$ cat config.mk
export PLATFORM = asap7
export DESIGN_NAME = branch_redirect_ctrl_flat
export DESIGN_NICKNAME = d
export VERILOG_FILES = /design/src/rtl/branch_redirect_ctrl_if.sv /design/src/rtl/branch_redirect_ctrl.sv /design/src/flat_wrapper.sv
export SDC_FILE = /design/constraint.sdc
export NUM_CORES = 1
export LEC_CHECK = 0
export ABC_AREA = 1
export ABC_CLOCK_PERIOD_IN_PS = 340
export BUFFER_PORTS_ARGS = -buffer_cell BUFx2_ASAP7_75t_R
export CELL_PAD_IN_SITES_DETAIL_PLACEMENT = 1
export CELL_PAD_IN_SITES_GLOBAL_PLACEMENT = 1
export CORE_ASPECT_RATIO = 0.75
export CORE_UTILIZATION = 40
export CORNER = WC
export DETAILED_ROUTE_END_ITERATION = 12
export GPL_TIMING_DRIVEN = 0
export PLACE_DENSITY = 0.84
export SLEW_MARGIN = 20
export SYNTH_ARGS = -nofsm -noshare
export SYNTH_HDL_FRONTEND = slang
export SYNTH_SLANG_ARGS = --single-unit
$ cat constraint.sdc
# times in ps, capacitances in fF
create_clock -name clk -period 340 [get_ports clk]
set_input_delay 34 -clock clk [delete_from_list [all_inputs] [get_ports clk]]
set_output_delay 34 -clock clk [all_outputs]
set_load 10 [all_outputs]
$ cat src/rtl/branch_redirect_ctrl_if.sv
// rtl/branch_redirect_ctrl_if.sv - redirect request channel between branch_redirect_ctrl and fetch
interface branch_redirect_ctrl_if #(
    parameter int XLEN = 32
);
    logic            redirect_valid;
    logic [XLEN-1:0] redirect_pc;
    logic            redirect_ready;

    modport master (
        output redirect_valid,
        output redirect_pc,
        input  redirect_ready
    );

    modport slave (
        input  redirect_valid,
        input  redirect_pc,
        output redirect_ready
    );
endinterface

$ cat src/rtl/branch_redirect_ctrl.sv
// rtl/branch_redirect_ctrl.sv - taken-transfer PC redirect/stall/flush sequencer (optional counters: BRANCH_STATS_EN)
module branch_redirect_ctrl #(
    parameter int XLEN         = 32,
    parameter int FLUSH_CYCLES = 2
) (
    input  logic                  clk,
    input  logic                  reset,
    input  logic                  ex_valid,
    input  logic                  ex_is_branch,
    input  logic                  ex_branch_taken,
    input  logic                  ex_is_jal,
    input  logic                  ex_is_jalr,
    input  logic [XLEN-1:0]       ex_target,
    branch_redirect_ctrl_if.master redir,
    output logic                  stall_ex,
    output logic                  flush_ifid,
    output logic                  flush_idex,
    output logic                  misalign_exc,
    output logic [XLEN-1:0]       misalign_addr
`ifdef BRANCH_STATS_EN
    ,
    output logic [31:0]           stat_branches,
    output logic [31:0]           stat_taken,
    output logic [31:0]           stat_stall_cycles
`endif
);

    typedef enum logic [1:0] {
        IDLE     = 2'd0,
        REDIRECT = 2'd1,
        FLUSH    = 2'd2
    } state_t;

    state_t          state_q, state_d;
    logic [2:0]      cnt_q, cnt_d;
    logic            redirect_valid_q, redirect_valid_d;
    logic [XLEN-1:0] redirect_pc_q, redirect_pc_d;
    logic            misalign_exc_q, misalign_exc_d;
    logic [XLEN-1:0] misalign_addr_q, misalign_addr_d;

    logic            take;
    logic [XLEN-1:0] tgt;
    logic            accept;
    logic            stall_c;
    logic            flush_c;

    always_comb begin
        take   = ex_valid & (ex_is_jalr | ex_is_jal | (ex_is_branch & ex_branch_taken));
        // JALR clears bit 0 of the computed sum; JAL/branch targets pass through.
        tgt    = ex_is_jalr ? {ex_target[XLEN-1:1], 1'b0} : ex_target;
        accept = redirect_valid_q & redir.redirect_ready;

        state_d          = state_q;
        cnt_d            = cnt_q;
        redirect_valid_d = redirect_valid_q;
        redirect_pc_d    = redirect_pc_q;
        misalign_exc_d   = 1'b0;
        misalign_addr_d  = misalign_addr_q;
        stall_c          = 1'b0;
        flush_c          = 1'b0;

        case (state_q)
            IDLE: begin
                if (take) begin
                    if (!tgt[1]) begin
                        stall_c          = 1'b1;
                        redirect_valid_d = 1'b1;
                        redirect_pc_d    = tgt;
                        state_d          = REDIRECT;
                    end else begin
                        // Misaligned target traps instead of redirecting; no stall.
                        misalign_exc_d  = 1'b1;
                        misalign_addr_d = tgt;
                    end
                end
            end
            REDIRECT: begin
                if (accept) begin
                    flush_c          = 1'b1;
                    redirect_valid_d = 1'b0;
                    if (FLUSH_CYCLES == 1) begin
                        state_d = IDLE;
                    end else begin
                        state_d = FLUSH;
                        cnt_d   = 3'(FLUSH_CYCLES - 1);
                    end
                end else begin
                    stall_c = 1'b1;
                end
            end
            FLUSH: begin
                flush_c = 1'b1;
                cnt_d   = cnt_q - 3'd1;
                if (cnt_q == 3'd1) begin
                    state_d = IDLE;
                end
            end
            default: begin
                state_d = IDLE;
            end
        endcase
    end

    always_ff @(posedge clk) begin
        if (reset) begin
            state_q          <= IDLE;
            cnt_q            <= 3'd0;
            redirect_valid_q <= 1'b0;
            redirect_pc_q    <= '0;
            misalign_exc_q   <= 1'b0;
            misalign_addr_q  <= '0;
        end else begin
            state_q          <= state_d;
            cnt_q            <= cnt_d;
            redirect_valid_q <= redirect_valid_d;
            redirect_pc_q    <= redirect_pc_d;
            misalign_exc_q   <= misalign_exc_d;
            misalign_addr_q  <= misalign_addr_d;
        end
    end

    // Combinational outputs are forced low while reset is asserted.
    assign stall_ex             = stall_c & ~reset;
    assign flush_ifid           = flush_c & ~reset;
    assign flush_idex           = flush_c & ~reset;
    assign redir.redirect_valid = redirect_valid_q;
    assign redir.redirect_pc    = redirect_pc_q;
    assign misalign_exc         = misalign_exc_q;
    assign misalign_addr        = misalign_addr_q;

`ifdef BRANCH_STATS_EN
    logic [31:0] stat_branches_q, stat_branches_d;
    logic [31:0] stat_taken_q, stat_taken_d;
    logic [31:0] stat_stall_cycles_q, stat_stall_cycles_d;

    always_comb begin
        stat_branches_d     = stat_branches_q;
        stat_taken_d        = stat_taken_q;
        stat_stall_cycles_d = stat_stall_cycles_q;
        if (state_q == IDLE && ex_valid && ex_is_branch) begin
            stat_branches_d = stat_branches_q + 32'd1;
        end
        if (state_q == REDIRECT && accept) begin
            stat_taken_d = stat_taken_q + 32'd1;
        end
        if (stall_c) begin
            stat_stall_cycles_d = stat_stall_cycles_q + 32'd1;
        end
    end

    always_ff @(posedge clk) begin
        if (reset) begin
            stat_branches_q     <= 32'd0;
            stat_taken_q        <= 32'd0;
            stat_stall_cycles_q <= 32'd0;
        end else begin
            stat_branches_q     <= stat_branches_d;
            stat_taken_q        <= stat_taken_d;
            stat_stall_cycles_q <= stat_stall_cycles_d;
        end
    end

    assign stat_branches     = stat_branches_q;
    assign stat_taken        = stat_taken_q;
    assign stat_stall_cycles = stat_stall_cycles_q;
`endif

endmodule
$ cat src/flat_wrapper.sv
// flat-port wrapper written by rule: the top's interface ports become plain ports
module branch_redirect_ctrl_flat 
#(
    parameter int XLEN         = 32,
    parameter int FLUSH_CYCLES = 2
)
  (clk, reset, ex_valid, ex_is_branch, ex_branch_taken, ex_is_jal, ex_is_jalr, ex_target, stall_ex, flush_ifid, flush_idex, misalign_exc, misalign_addr, redir_redirect_valid, redir_redirect_pc, redir_redirect_ready);
  branch_redirect_ctrl_if #(.XLEN(XLEN)) redir_i ();
  input  logic clk;
  input  logic reset;
  input  logic ex_valid;
  input  logic ex_is_branch;
  input  logic ex_branch_taken;
  input  logic ex_is_jal;
  input  logic ex_is_jalr;
  input  logic [XLEN-1:0] ex_target;
  output logic stall_ex;
  output logic flush_ifid;
  output logic flush_idex;
  output logic misalign_exc;
  output logic [XLEN-1:0] misalign_addr;
  output wire logic [$bits(redir_i.redirect_valid)-1:0] redir_redirect_valid;
  output wire logic [$bits(redir_i.redirect_pc)-1:0] redir_redirect_pc;
  input wire logic [$bits(redir_i.redirect_ready)-1:0] redir_redirect_ready;
  assign redir_redirect_valid = redir_i.redirect_valid;
  assign redir_redirect_pc = redir_i.redirect_pc;
  assign redir_i.redirect_ready = redir_redirect_ready;
  branch_redirect_ctrl #(.XLEN(XLEN), .FLUSH_CYCLES(FLUSH_CYCLES)) u_core (.clk(clk), .reset(reset), .ex_valid(ex_valid), .ex_is_branch(ex_is_branch), .ex_branch_taken(ex_branch_taken), .ex_is_jal(ex_is_jal), .ex_is_jalr(ex_is_jalr), .ex_target(ex_target), .redir(redir_i), .stall_ex(stall_ex), .flush_ifid(flush_ifid), .flush_idex(flush_idex), .misalign_exc(misalign_exc), .misalign_addr(misalign_addr));
endmodule
-- Word level (Yosys, flattened, before mapping)
Index checks and enable logic that the tools add are counted.
- flip-flop bits (word level): 70
- bits in latches: 0
- RAM bits: 0
- memory bits (read-only): 0
- bits of input ports: 40
- output and inout bits: 69
- word-level logic and storage cells: 53
- memories: 0
- $add $sub $neg: 1
- multipliers: 0
- div/mod/pow operators: 0
- order comparisons: 0
- equality and inequality tests: 7
- shift operators: 0
- multiplexer cells: 19
- bitwise gates (word level): 11
- reduce and logical (&&, ||, !) cells: 9
- operator list (cell ; number):
    2-to-1 mux 1 bit ; 9
    2-to-1 mux 2 bit ; 4
    AND reduction 4 bit ; 2
    != test 2 x 1 -> 1 bit (second input constant) ; 3
    case mux 1 bit (2 select lines) ; 3
    case mux 2 bit (3 select lines) ; 1
    case mux 3 bit (2 select lines) ; 1
    AND reduction 3 bit ; 2
    AND 1 bit ; 5
    NOT 1 bit ; 4
    nonzero test 2 bit ; 2
    == test 3 x 1 -> 1 bit (second input constant) ; 1
    2-to-1 mux 3 bit ; 1
    OR reduction 3 bit ; 1
    subtractor 3 x 1 -> 3 bit (second input constant) ; 1
    == test 2 x 1 -> 1 bit (second input constant) ; 1
    == test 2 bit (second input constant) ; 1
    logical NOT 2 bit ; 1
    != test 2 bit (second input constant) ; 1
    OR 1 bit ; 2
    AND reduction 2 bit ; 1

-- Longest topological paths before layout
Gate-level depths: netlist (run 1).
- word-level depth: 6
- mapped depth: 7
- depth with buffers taken out: 7

-- Worst setup path after synthesis (run 1)
Ideal clock, no wire load.
- path type: flip-flop to output port
- start: register u_core.redirect_valid_q (netlist: u_core.redir.redirect_valid)
- end: output flush_ifid
- data arrival time: 442.9 ps
- data required time: 306.0 ps
- slack: -136.9 ps
- cell stages (with the launch flop): 7
- buffers on the path: 1
- cells stage by stage: DFFHQNx1 -> INVx1 -> NAND2x1 -> NOR2x1 -> NOR2x1 -> NOR2x1 -> BUFx2
- word-level cells in the longest chain between the ends: 4
- RTL lines (item ; RTL line ; text):
    from (decl) ; branch_redirect_ctrl.sv:36 ; logic redirect_valid_q, redirect_valid_d;
    from (signal assigned) ; branch_redirect_ctrl.sv:115 ; redirect_valid_q <= redirect_valid_d;
    AND 1 bit ; branch_redirect_ctrl.sv:51 ; accept = redirect_valid_q & redir.redirect_ready;
    2-to-1 mux 1 bit ; branch_redirect_ctrl.sv:78 ; if (accept) begin
    case mux 1 bit (2 select lines) ; branch_redirect_ctrl.sv:62 ; case (state_q)
    AND 1 bit ; -- ;
    to (decl) ; flat_wrapper.sv:18 ; output logic flush_ifid;
No other way between the ends.

-- Worst setup path in the final report (run 1)
- start: register u_core.state_q[1]
- end: output flush_ifid
- word-level cells in the longest chain between the ends: 3
- elaborated cells between the ends (all ways): 4
- classes of those cells: 2 x eq/ne; 1 x mux; 1 x bitwise
- RTL lines (item ; RTL line ; text):
    from (decl) ; branch_redirect_ctrl.sv:34 ; state_t state_q, state_d;
    from (signal assigned) ; branch_redirect_ctrl.sv:113 ; state_q <= state_d;
    == test 2 bit / == test 2 x 1 -> 1 bit (equally long branches) ; branch_redirect_ctrl.sv:62 ;
    case mux 1 bit (2 select lines) (*) ; branch_redirect_ctrl.sv:62 ;
    AND 1 bit (*) ; branch_redirect_ctrl.sv:124 ; assign flush_ifid = flush_c & ~reset;
Mark *: on every way between the ends. The rest lies on a longest branch, timed or not.

==> run_results.csv, run 1 <==
group,metric,value,unit
run_status,status,"complete, but fails checks",
run_status,violations,"setup timing",
sta,rsz0062_at_grt,"yes",
layout,fill_cells,808,
logic_synthesis,synth_area_leader_cell,"DFFHQNx1",
die,die_h,11.05,um
place,place.gp.congestion,0.5573,
layout,multi_input_area,17.90,um2
logic_synthesis,synth_seq_cells,70,
cts,cts_buffers,9,
global_route,grt_pass1_wl,1720,um
routing,avgViaCountPerCell,5.938,
cts,clk_latency,90,ps
die,die_area,155.3,um2
logic_synthesis,syn_nets,371,
die,die_x,14.06,um
layout,syn_to_final_growth,44.44,%
cts,cts.clk_slew.worst_paths,32,ps
setup_path,crit_type,"reg2out",
setup_path,cp.required,306,ps
logic_synthesis,ys_dominant_reg_cell,"DFFHQNx1",
cts,cts_sinks,70,
power,p_per_area,8447,mW/mm2
layout,antenna_cells,0,
logic_synthesis,yosys_warnings,1,
logic_synthesis,synth_top_area_share,46.78,%
logic_synthesis,synth_cell_types,19,
layout,drive_gt1_share,55.32,%
global_route,overflow,0,
place,dpl_cell_area,53.49,um2
sta,period_minus_slack,415.6,ps
global_route,grt_pass1_vias,3573,
routing,totalWireLength,1101,um
layout,regArea,20.41,um2
sta,slew_viol_final,0,
power,ir_drop,2.586,mV
routing,vias,3515,
place,post-place-ws,-64.05,ps
sta,fmax,2.406,GHz
die,core-area,106.8,um2
sta,hold_violations,0,
setup_path,critical_path.max_fanout,5,
routing,drt_iter0_drc,31,
logic_synthesis,yosysSeqAreaShare,46.78,%
logic_synthesis,ys_top_cells_by_area,"DFFHQNx1 (47%), AOI21x1 (18%), OA21x2 (14%)",
power,p_leak,0.9017,uW
sta,setup_viol,66,
sta,slew_headroom,73.48,%
layout,layout_commonest_cell,"BUFx2",
worst_hold_path,hp-class,"in2reg",
power,finalPower,532.4,uW
flow_run,drv_cap,0,
routing,drt_pass1_iterations,3,
routing,ant_nets,0,
logic_synthesis,synthArstFlopShare,0,%
setup_path,critPathLaunchType,"register",
cts,cts_tree,"done",
sta,fin_crit_sh,122.2,%
die,row_count,33,
setup_path,worstPathArrival,382,ps
place,io_buffer_count,106,
sta,setup_slack,-75.61,ps
die,start_util,40.85,%
routing,post_drt_wl_per_cell,1.860,um
layout,final_area,63.03,um2
logic_synthesis,synthCells,331,
global_route,grt_max_degree,12,
place,dp_hpwl,751.1,um
sta,finClkSkew,4.950,ps
cts,cts.root.buffer_cell,"BUFx4",
setup_path,crit_path_end_kind,"output pin",
cts,cts-htree-levels,3,
layout,finish.net_count,561,
global_route,track_usage,8.744,%
logic_synthesis,synth_area,43.64,um2
logic_synthesis,avgSynthCellArea,0.1318,um2
layout,final_cell_mix,"BUFx2 (162), INVx1 (71), DFFHQNx1 (70), AOI21x1 (69), OA21x2 (61)",
die,ios,109,
sta,tightest_slew,84.87,ps
cts,clockBufferDepth,2,
routing,drcViolationCount,0,
==> timing repair <==
action	in CTS	in global routing
gates cloned	2	1
setup buffers	18	16
endpoints found under the setup margin	65	67
pin swaps	4	3
hold buffers	33	4
resized for setup	36	24
hold endpoints to repair	63	7
==> layer usage <==
metal | wire [um] | part of all wire, % | track usage [%]
M7 | 0 | 0 | 0
M6 | 0 | 0 | 0
M5 | 44 | 4.0 | 2.992
M4 | 99 | 9.0 | 3.990
M3 | 505 | 46 | 16.68
M2 | 452 | 41 | 19.26
==> cell usage after synthesis (all sizes together), types with 3 or more instances <==
master	n
AO21	3
AOI21	69
BUF	23
DFFHQN	70
INV	74
NAND2	11
NOR2	11
OA21	61
OAI21	3
==> cell families (layout without fill, tap and decap cells) <==
logic type / count (synthesis) / after routing / synth area share (%)
AOI/OAI and AO/OA: 137 / 137 / 34.51
buffers and inverters: 97 / 292 / 12.50
DFF: 70 / 70 / 46.78
other: 1 / 1 / 0.1002
and+or+nand+nor: 26 / 26 / 6.114
==> power breakdown <==
group	internal (uW)	leakage, uW	switching (uW)
clock network	94.1	0.0398	65.9
registers	211	0.189	9.89
logic	56.9	0.673	94.0
total	362	0.902	170
==> registers in the layout, summed over array words and instances (netlist names) <==
| name | cells |
|---|---|
| u_core.cnt_q | 3 |
| u_core.misalign_addr | 32 |
| u_core.misalign_exc | 1 |
| u_core.redir.redirect_pc | 31 |
| u_core.redir.redirect_valid | 1 |
| u_core.state_q | 2 |
==> metrics by stage <==
stage               utilization, %  hold WS, ps  setup TNS, ps  std cells
global route                 59.01     -0.01173          -3518        592
detailed placement           50.08        78.04          -1285        503
finish                       59.01       0.6145          -2704        592
CTS                          56.72       0.7767          -2745        572
floorplan                        -        51.14         -49.36        331
global placement             50.08        78.72         -891.5        503
==> critical path, stage by stage, from the launching register on <==
cell and delay [ps]:
DFFHQNx1 85, BUFx6f 38, NAND2x2 21, NOR2x1 22
NOR2x1 34, NOR2x2 30, BUFx6f 32, BUFx12f 28
==> worst paths after layout <==
kind / cells past startpoint / slack (ps) / to / start
max: 7 / -76 / flush_ifid / u_core.state_q[1]
max reg2reg: 9 / -52 / u_core.misalign_addr[9] / u_core.state_q[0]
min reg2reg: 1 / 79 / u_core.redir.redirect_pc[0] / u_core.redir.redirect_pc[0]
min: 3 / 0.6 / u_core.misalign_exc / reset
==> layout make-up <==
| type | count | share of cell area [%] |
|---|---|---|
| multi-input combinational | 163 | 28.41 |
| clock buffer | 16 | 3.470 |
| buffer | 22 | 4.858 |
| sequential | 70 | 32.38 |
| tap | 66 | 3.053 |
| inverter | 74 | 5.205 |
| tie | 1 | 0.06940 |
| timing repair buffer | 180 | 22.55 |
Power figures use the tool's default switching activity.
==> inputs of run 2 (changes only) <==
--- a/config.mk
+++ b/config.mk
@@ -5,7 +5,7 @@
 export SDC_FILE = /design/constraint.sdc
 export NUM_CORES = 1
 export LEC_CHECK = 0
-export ABC_AREA = 1
+export ABC_AREA = 0
 export ABC_CLOCK_PERIOD_IN_PS = 340
 export BUFFER_PORTS_ARGS = -buffer_cell BUFx2_ASAP7_75t_R
 export CELL_PAD_IN_SITES_DETAIL_PLACEMENT = 1
@@ -15,8 +15,9 @@
 export CORNER = WC
 export DETAILED_ROUTE_END_ITERATION = 12
 export GPL_TIMING_DRIVEN = 0
-export PLACE_DENSITY = 0.84
+export PLACE_DENSITY = 0.83
 export SLEW_MARGIN = 20
 export SYNTH_ARGS = -nofsm -noshare
 export SYNTH_HDL_FRONTEND = slang
 export SYNTH_SLANG_ARGS = --single-unit
+export TNS_END_PERCENT = 10
==> run 2 against run 1 <==
The run still ends with setup timing unresolved. First-iteration DRC count grew 81%. Combinational power about the same. Non-clock buffer count is 9 higher. Clock skew up 0.66 ps. Sequential power fell by 3%. Final cell count up 0.17%. Wire length increased by 0.64%. Die area rose by 9.1%. Highest routed layer unchanged.
==> run_results.csv, run 2 <==
group,metric,value,unit
die,die_h,11.53,um
logic_synthesis,synth_area_leader_cell,"DFFHQNx1",
worst_hold_path,hp-class,"in2reg",
worst_hold_path,worstHoldStart,"reset",
sta,fmax,2.265,GHz
die,die_x,14.70,um
global_route,grt_pass1_vias,3672,
power,p_per_area,7866,mW/mm2
logic_synthesis,synth_top_area_share,42.17,%
layout,layout_commonest_cell,"BUFx2",
logic_synthesis,ys_top_cells_by_count,"INVx1 (73), DFFHQNx1 (70), OA211x2 (65), BUFx2 (52), AO21x1 (34)",
layout,final_cell_mix,"BUFx2 (162), INVx1 (70), DFFHQNx1 (70), OA211x2 (65), BUFx6f (40)",
cts,cts.root.buffer_cell,"BUFx4",
logic_synthesis,avgSynthCellArea,0.1254,um2
cts,cts.clk_slew.worst_paths,33,ps
power,sw_frac_of_total,31.66,%
cts,cts_buffers,9,
power,ir_drop,1.876,mV
logic_synthesis,synthCells,386,
run_status,violations,"setup timing",
power,finalPower,487.6,uW
worst_hold_path,hold-path-endpoint,"u_core.cnt_q[0]",
sta,tightest_slew,85.67,ps
cts,cts-htree-levels,3,
routing,drt_iter0_drc,56,
layout,finalNonFillerCells,593,
logic_synthesis,synthArstFlopShare,0,%
layout,syn_to_final_growth,28.07,%
setup_path,rrSetupSlack,-87,ps
logic_synthesis,yosys_warnings,1,
logic_synthesis,ys_dominant_reg_cell,"DFFHQNx1",
logic_synthesis,synth_seq_cells,70,
sta,fin_crit_sh,129.9,%
logic_synthesis,synth_area,48.41,um2
place,place.gp.congestion,0.5379,
logic_synthesis,yosysMostFrequentCell,"INVx1",
logic_synthesis,ys_top_cells_by_area,"DFFHQNx1 (42%), OA211x2 (16%), BUFx6f (9.9%)",
global_route,grt_pass1_wl,1769,um
logic_synthesis,yosysSeqAreaShare,42.17,%
sta,slew_headroom,73.23,%
setup_path,crit_path_end_kind,"output pin",
setup_path,worstPathArrival,408,ps
routing,ant_nets,0,
die,die_area,169.5,um2
layout,drive_gt1_share,64.57,%
cts,cts_tree,"done",
cts,cts_sinks,70,
flow_run,drv_cap,0,
logic_synthesis,syn_nets,426,
power,p_int,332.3,uW
place,dp_hpwl,847.6,um
setup_path,critical_path.max_fanout,4,
die,start_util,41.73,%
power,power_frac_seq,43.9,%
setup_path,cp.required,306,ps
global_route,track_usage,8.291,%
routing,vias,3598,
setup_path,crit_type,"reg2out",
sta,finClkSkew,5.609,ps
setup_path,ff2ff_path_depth,8,
sta,period_minus_slack,441.5,ps
setup_path,reg2reg_to,"u_core.redir.redirect_pc[13]",
routing,avgViaCountPerCell,6.067,
routing,post_drt_wl_per_cell,1.868,um
die,core-area,116.0,um2
sta,hold_violations,0,
power,switching_power,154.4,uW
power,combPwrFrac,31.2,%
global_route,grt_max_degree,11,
global_route,overflow,0,
sta,setup_viol,70,
routing,drcViolationCount,0,
die,row_count,34,
place,post-place-ws,-81.32,ps
setup_path,critPathLaunchType,"register",
die,ios,109,
worst_hold_path,hold_depth,4,
cts,clk_latency,90,ps
cts,clockBufferDepth,2,
power,p_clk_share,24.9,%
layout,finish.net_count,560,
routing,drt_pass1_iterations,5,
sta,setup_slack,-101.5,ps
routing,totalWireLength,1108,um
logic_synthesis,synth_cell_types,20,
sta,fin_tns_setup,-4440,ps
run_status,status,"complete, but fails checks",
place,io_buffer_count,107,
layout,largest_register_ffs,32,
sta,slew_viol_final,0,
power,p_leak,0.9883,uW
place,dp.cells,561,
layout,antenna_cells,0,
sta,rsz0062_at_grt,"yes",
setup_path,r2r-start,"u_core.state_q[1]",
==> run 2: cell count changes after synthesis, sizes merged, moves of 3 or more <==
cell	before	now
OA211	0	65
BUF	23	88
NAND2	11	5
OR2	1	32
AO21	3	34
NOR2	11	2
AOI21	69	2
OA21	61	5
OAI21	3	0
==> run 2: area by class of cell <==
class | instances | area [um2]
clock buffers | 16 | 1.560
repair buffers | 123 | 9.550
well taps | 68 | 1.983
inverters | 73 | 3.266
multi-input cells | 154 | 16.01
fillers | 853 | 54.00
tie cells | 1 | 0.04374
plain buffers | 88 | 9.171
flip-flops and latches | 70 | 20.41
==> run 2: kinds of logic (layout without fill, tap and decap cells) <==
logic type	Yosys count	after routing	synth area share, %
buffers and inverters	161	300	25.09
and+or+nand+nor	46	46	8.584
DFF	70	70	42.17
other	1	1	0.09036
AOI/OAI and AO/OA	108	108	24.07
==> run 2: critical path, cell delays in order (launching register included) <==
cell and delay (ps):
DFFHQNx1 95, INVx1 26, OR5x2 84, INVx3 18, BUFx6f 24, OA21x2 32
BUFx6f 35
==> run 2: metrics by stage <==
step | hold slack (ps) | instance area, um2 | util [%]
floorplan | 25.32 | 48.62 | -
global placement | 69.28 | 58.41 | 50.35
detailed placement | 69.94 | 58.41 | 50.35
CTS | 8.228 | 61.43 | 52.95
global route | 7.095 | 61.99 | 53.44
finish | 10.54 | 61.99 | 53.44
==> run 2: power by group through the flow <==
stage | Combinational [uW] | Sequential (uW) | Clock (uW)
floorplan | 119 | 221 | 0
global placement | 148 | 221 | 0
detailed placement | 149 | 221 | 0
CTS | 152 | 214 | 124
global route | 158 | 214 | 130
finish | 152 | 214 | 121
==> run 2: how the worst max path moves through the flow <==
stage / depth (start not counted) / from / slack, ps / to
floorplan: 5 / u_core.redir.redirect_valid / -41 / flush_ifid
global placement: 6 / u_core.state_q[0] / -80 / stall_ex
detailed placement: 6 / u_core.state_q[0] / -81 / stall_ex
CTS: 6 / u_core.state_q[1] / -98 / stall_ex
global route: 6 / u_core.state_q[1] / -118 / stall_ex
finish: 6 / u_core.state_q[1] / -102 / stall_ex
==> run 2: per-layer routing <==
metal | track usage [%] | wire [um] | vias up
M1 | - | - | 1450
M4 | 4.265 | 118 | 65
M6 | 0 | 0 | 0
M3 | 15.88 | 493 | 196
M2 | 17.68 | 443 | 1887
M7 | 0 | 0 | -
M5 | 2.902 | 52 | 0
==> run 2: timing repair <==
item	CTS	global route
cloned	0	0
setup endpoints to repair	64	68
gates resized for setup	20	12
setup buffers	10	4
hold buffers	2	0
hold endpoints to repair	3	0
pin swaps	2	3
==> inputs of run 3 (changes only) <==
--- a/config.mk
+++ b/config.mk
@@ -16,6 +16,7 @@
 export DETAILED_ROUTE_END_ITERATION = 12
 export GPL_TIMING_DRIVEN = 0
 export PLACE_DENSITY = 0.83
+export REMOVE_ABC_BUFFERS = 1
 export SLEW_MARGIN = 20
 export SYNTH_ARGS = -nofsm -noshare
 export SYNTH_HDL_FRONTEND = slang
==> run 3 against run 2 <==
The run still ends with setup timing unresolved. Global-route usage decreased by 0.36 points. Core utilization shrank 4.4 points. Flip-flop and latch count is the same. Cell area fell by 8.3%. Clock skew grew 0.20 ps. Largest power group unchanged. Total power is 5.2% higher. Sequential share of layout area rose by 3.0 points.
==> run_results.csv, run 3 (synthesis results as in run 2) <==
group,metric,value,unit
sta,fin_crit_sh,123.0,%
die,die_x,14.70,um
setup_path,crit_type,"reg2out",
cts,cts_sinks,70,
setup_path,critPathLaunchType,"register",
sta,setup_viol,65,
setup_path,critical_path.endpoint,"stall_ex",
setup_path,rrSetupSlack,-77,ps
setup_path,max_stage_delay,96,ps
global_route,grt_pass1_wl,1711,um
setup_path,r2r-start,"u_core.state_q[0]",
layout,finish.net_count,510,
layout,final_area,56.86,um2
die,ios,109,
layout,layout_commonest_cell,"BUFx2",
setup_path,crit_path_end_kind,"output pin",
sta,fin_tns_setup,-3143,ps
routing,dr.max_layer_used,"M5",
worst_hold_path,hp-class,"in2reg",
setup_path,cp_top_family,"simple AND/OR/NAND/NOR gates",
die,start_util,41.73,%
setup_path,worstPathArrival,384,ps
cts,cts_buffers,9,
sta,hold_violations,0,
flow_run,drv_cap,0,
sta,finClkSkew,5.808,ps
setup_path,ff2ff_path_depth,6,
layout,largest_register_ffs,32,
setup_path,critical_path.max_fanout,3,
layout,fill_cells,809,
layout,syn_to_final_growth,17.47,%
routing,drt_pass1_iterations,4,
setup_path,worstSetupStartpoint,"u_core.state_q[0]",
die,die_h,11.53,um
place,io_buffer_count,107,
cts,cts_tree,"done",
layout,final_cell_mix,"BUFx2 (144), DFFHQNx1 (70), INVx1 (69), OA211x2 (65), AO21x1 (33)",
setup_path,slowest_stage,"OR5x2",
run_status,violations,"setup timing",
routing,totalWireLength,1100,um
setup_path,reg2reg_to,"u_core.redir.redirect_pc[6]",
global_route,overflow,0,
sta,slew_headroom,65.80,%
layout,post-route-util,49.02,%
sta,tightest_slew,109.4,ps
setup_path,path_cells,"INVx2 > OR5x2 > INVx5 > OA21x2 > BUFx6f",
sta,rsz0062_at_grt,"yes",
routing,wl_m4,116,um
setup_path,cp.depth,5,
routing,m3_length,506,um
routing,avgViaCountPerCell,6.366,
power,p_per_area,9022,mW/mm2
die,die_area,169.5,um2
die,core-area,116.0,um2
routing,vias,3457,
routing,wirelength_m2,412,um
cts,cts-htree-levels,3,
routing,drt_iter0_drc,47,
cts,clk_latency,91,ps
cts,clockBufferDepth,2,
place,place.gp.congestion,0.5352,
cts,cts.clk_slew.worst_paths,35,ps
global_route,grt_max_degree,38,
power,finalPower,513.0,uW
power,p_leak,0.7890,uW
cts,cts.root.buffer_cell,"BUFx4",
power,ir_drop,2.436,mV
routing,drcViolationCount,0,
sta,setup_slack,-78.07,ps
layout,drive_gt1_share,61.05,%
sta,period_minus_slack,418.1,ps
routing,post_drt_wl_per_cell,2.026,um
global_route,grt_pass1_vias,3546,
sta,fmax,2.392,GHz
sta,holdWs,9.544,ps
setup_path,crit_buf_inv,3,
sta,slew_viol_final,0,
run_status,status,"complete, but fails checks",
layout,antenna_cells,0,
global_route,track_usage,7.927,%
place,dpl_cell_area,50.81,um2
setup_path,cp.required,306,ps
place,dp_hpwl,754.8,um
die,row_count,34,
routing,ant_nets,0,
==> run 3: report_power, final <==
part | switching (uW) | total, uW | internal (uW) | leakage [uW]
sequential | 4.06 | 214 | 209 | 0.189
clock | 70.6 | 165 | 94.5 | 0.0416
combinational | 84.4 | 134 | 49.2 | 0.559
==> run 3: worst min path at each step <==
stage               start                       to  slack [ps]  cells after the start
finish              reset          u_core.cnt_q[0]          10                      4
global route        reset          u_core.cnt_q[0]           7                      4
CTS                 reset          u_core.cnt_q[0]           7                      4
detailed placement  reset  u_core.misalign_addr[1]          70                      2
global placement    reset  u_core.misalign_addr[1]          65                      2
floorplan           reset  u_core.misalign_addr[1]          25                      1
==> run 3: area by class of cell <==
type | count | area, um2 | share of cell area, %
sequential | 70 | 20.41 | 35.90
multi-input combinational | 155 | 16.10 | 28.31
timing repair buffer | 160 | 12.77 | 22.46
inverter | 73 | 3.310 | 5.821
clock buffer | 13 | 2.027 | 3.564
tap | 68 | 1.983 | 3.487
clock inverter | 3 | 0.2187 | 0.3846
tie | 1 | 0.04374 | 0.07692
==> run 3: stage by stage <==
step                      setup slack, ps  instances
after floorplan                    -187.1        298
after global placement             -340.1        473
after detailed placement           -187.3        484
after CTS                          -81.41        540
after global routing               -95.61        543
final                              -78.07        543
==> run 3: what timing repair did <==
action                     in CTS  in global routing
pin swaps                      12                  3
gates resized for setup        20                  6
gates cloned                    1                  0
hold buffers                   32                  0
setup buffers                   7                  3
hold endpoints to repair       33                  0
setup endpoints to repair      66                 65
==> run 3: worst register-to-register path, delay by kind of cell, from the launching register on <==
| family | cells | stage delay (ps) |
|---|---|---|
| buf+inv | 4 | 163 |
| flops | 1 | 90 |
| compound gates | 1 | 48 |
| simple gates | 1 | 96 |
==> run 3: layer usage <==
layer | global-route usage [%] | vias to the layer above
M5 | 3.122 | 0
M1 | - | 1354
M7 | 0 | -
M4 | 4.431 | 66
M2 | 15.73 | 1834
M3 | 15.64 | 203
M6 | 0 | 0
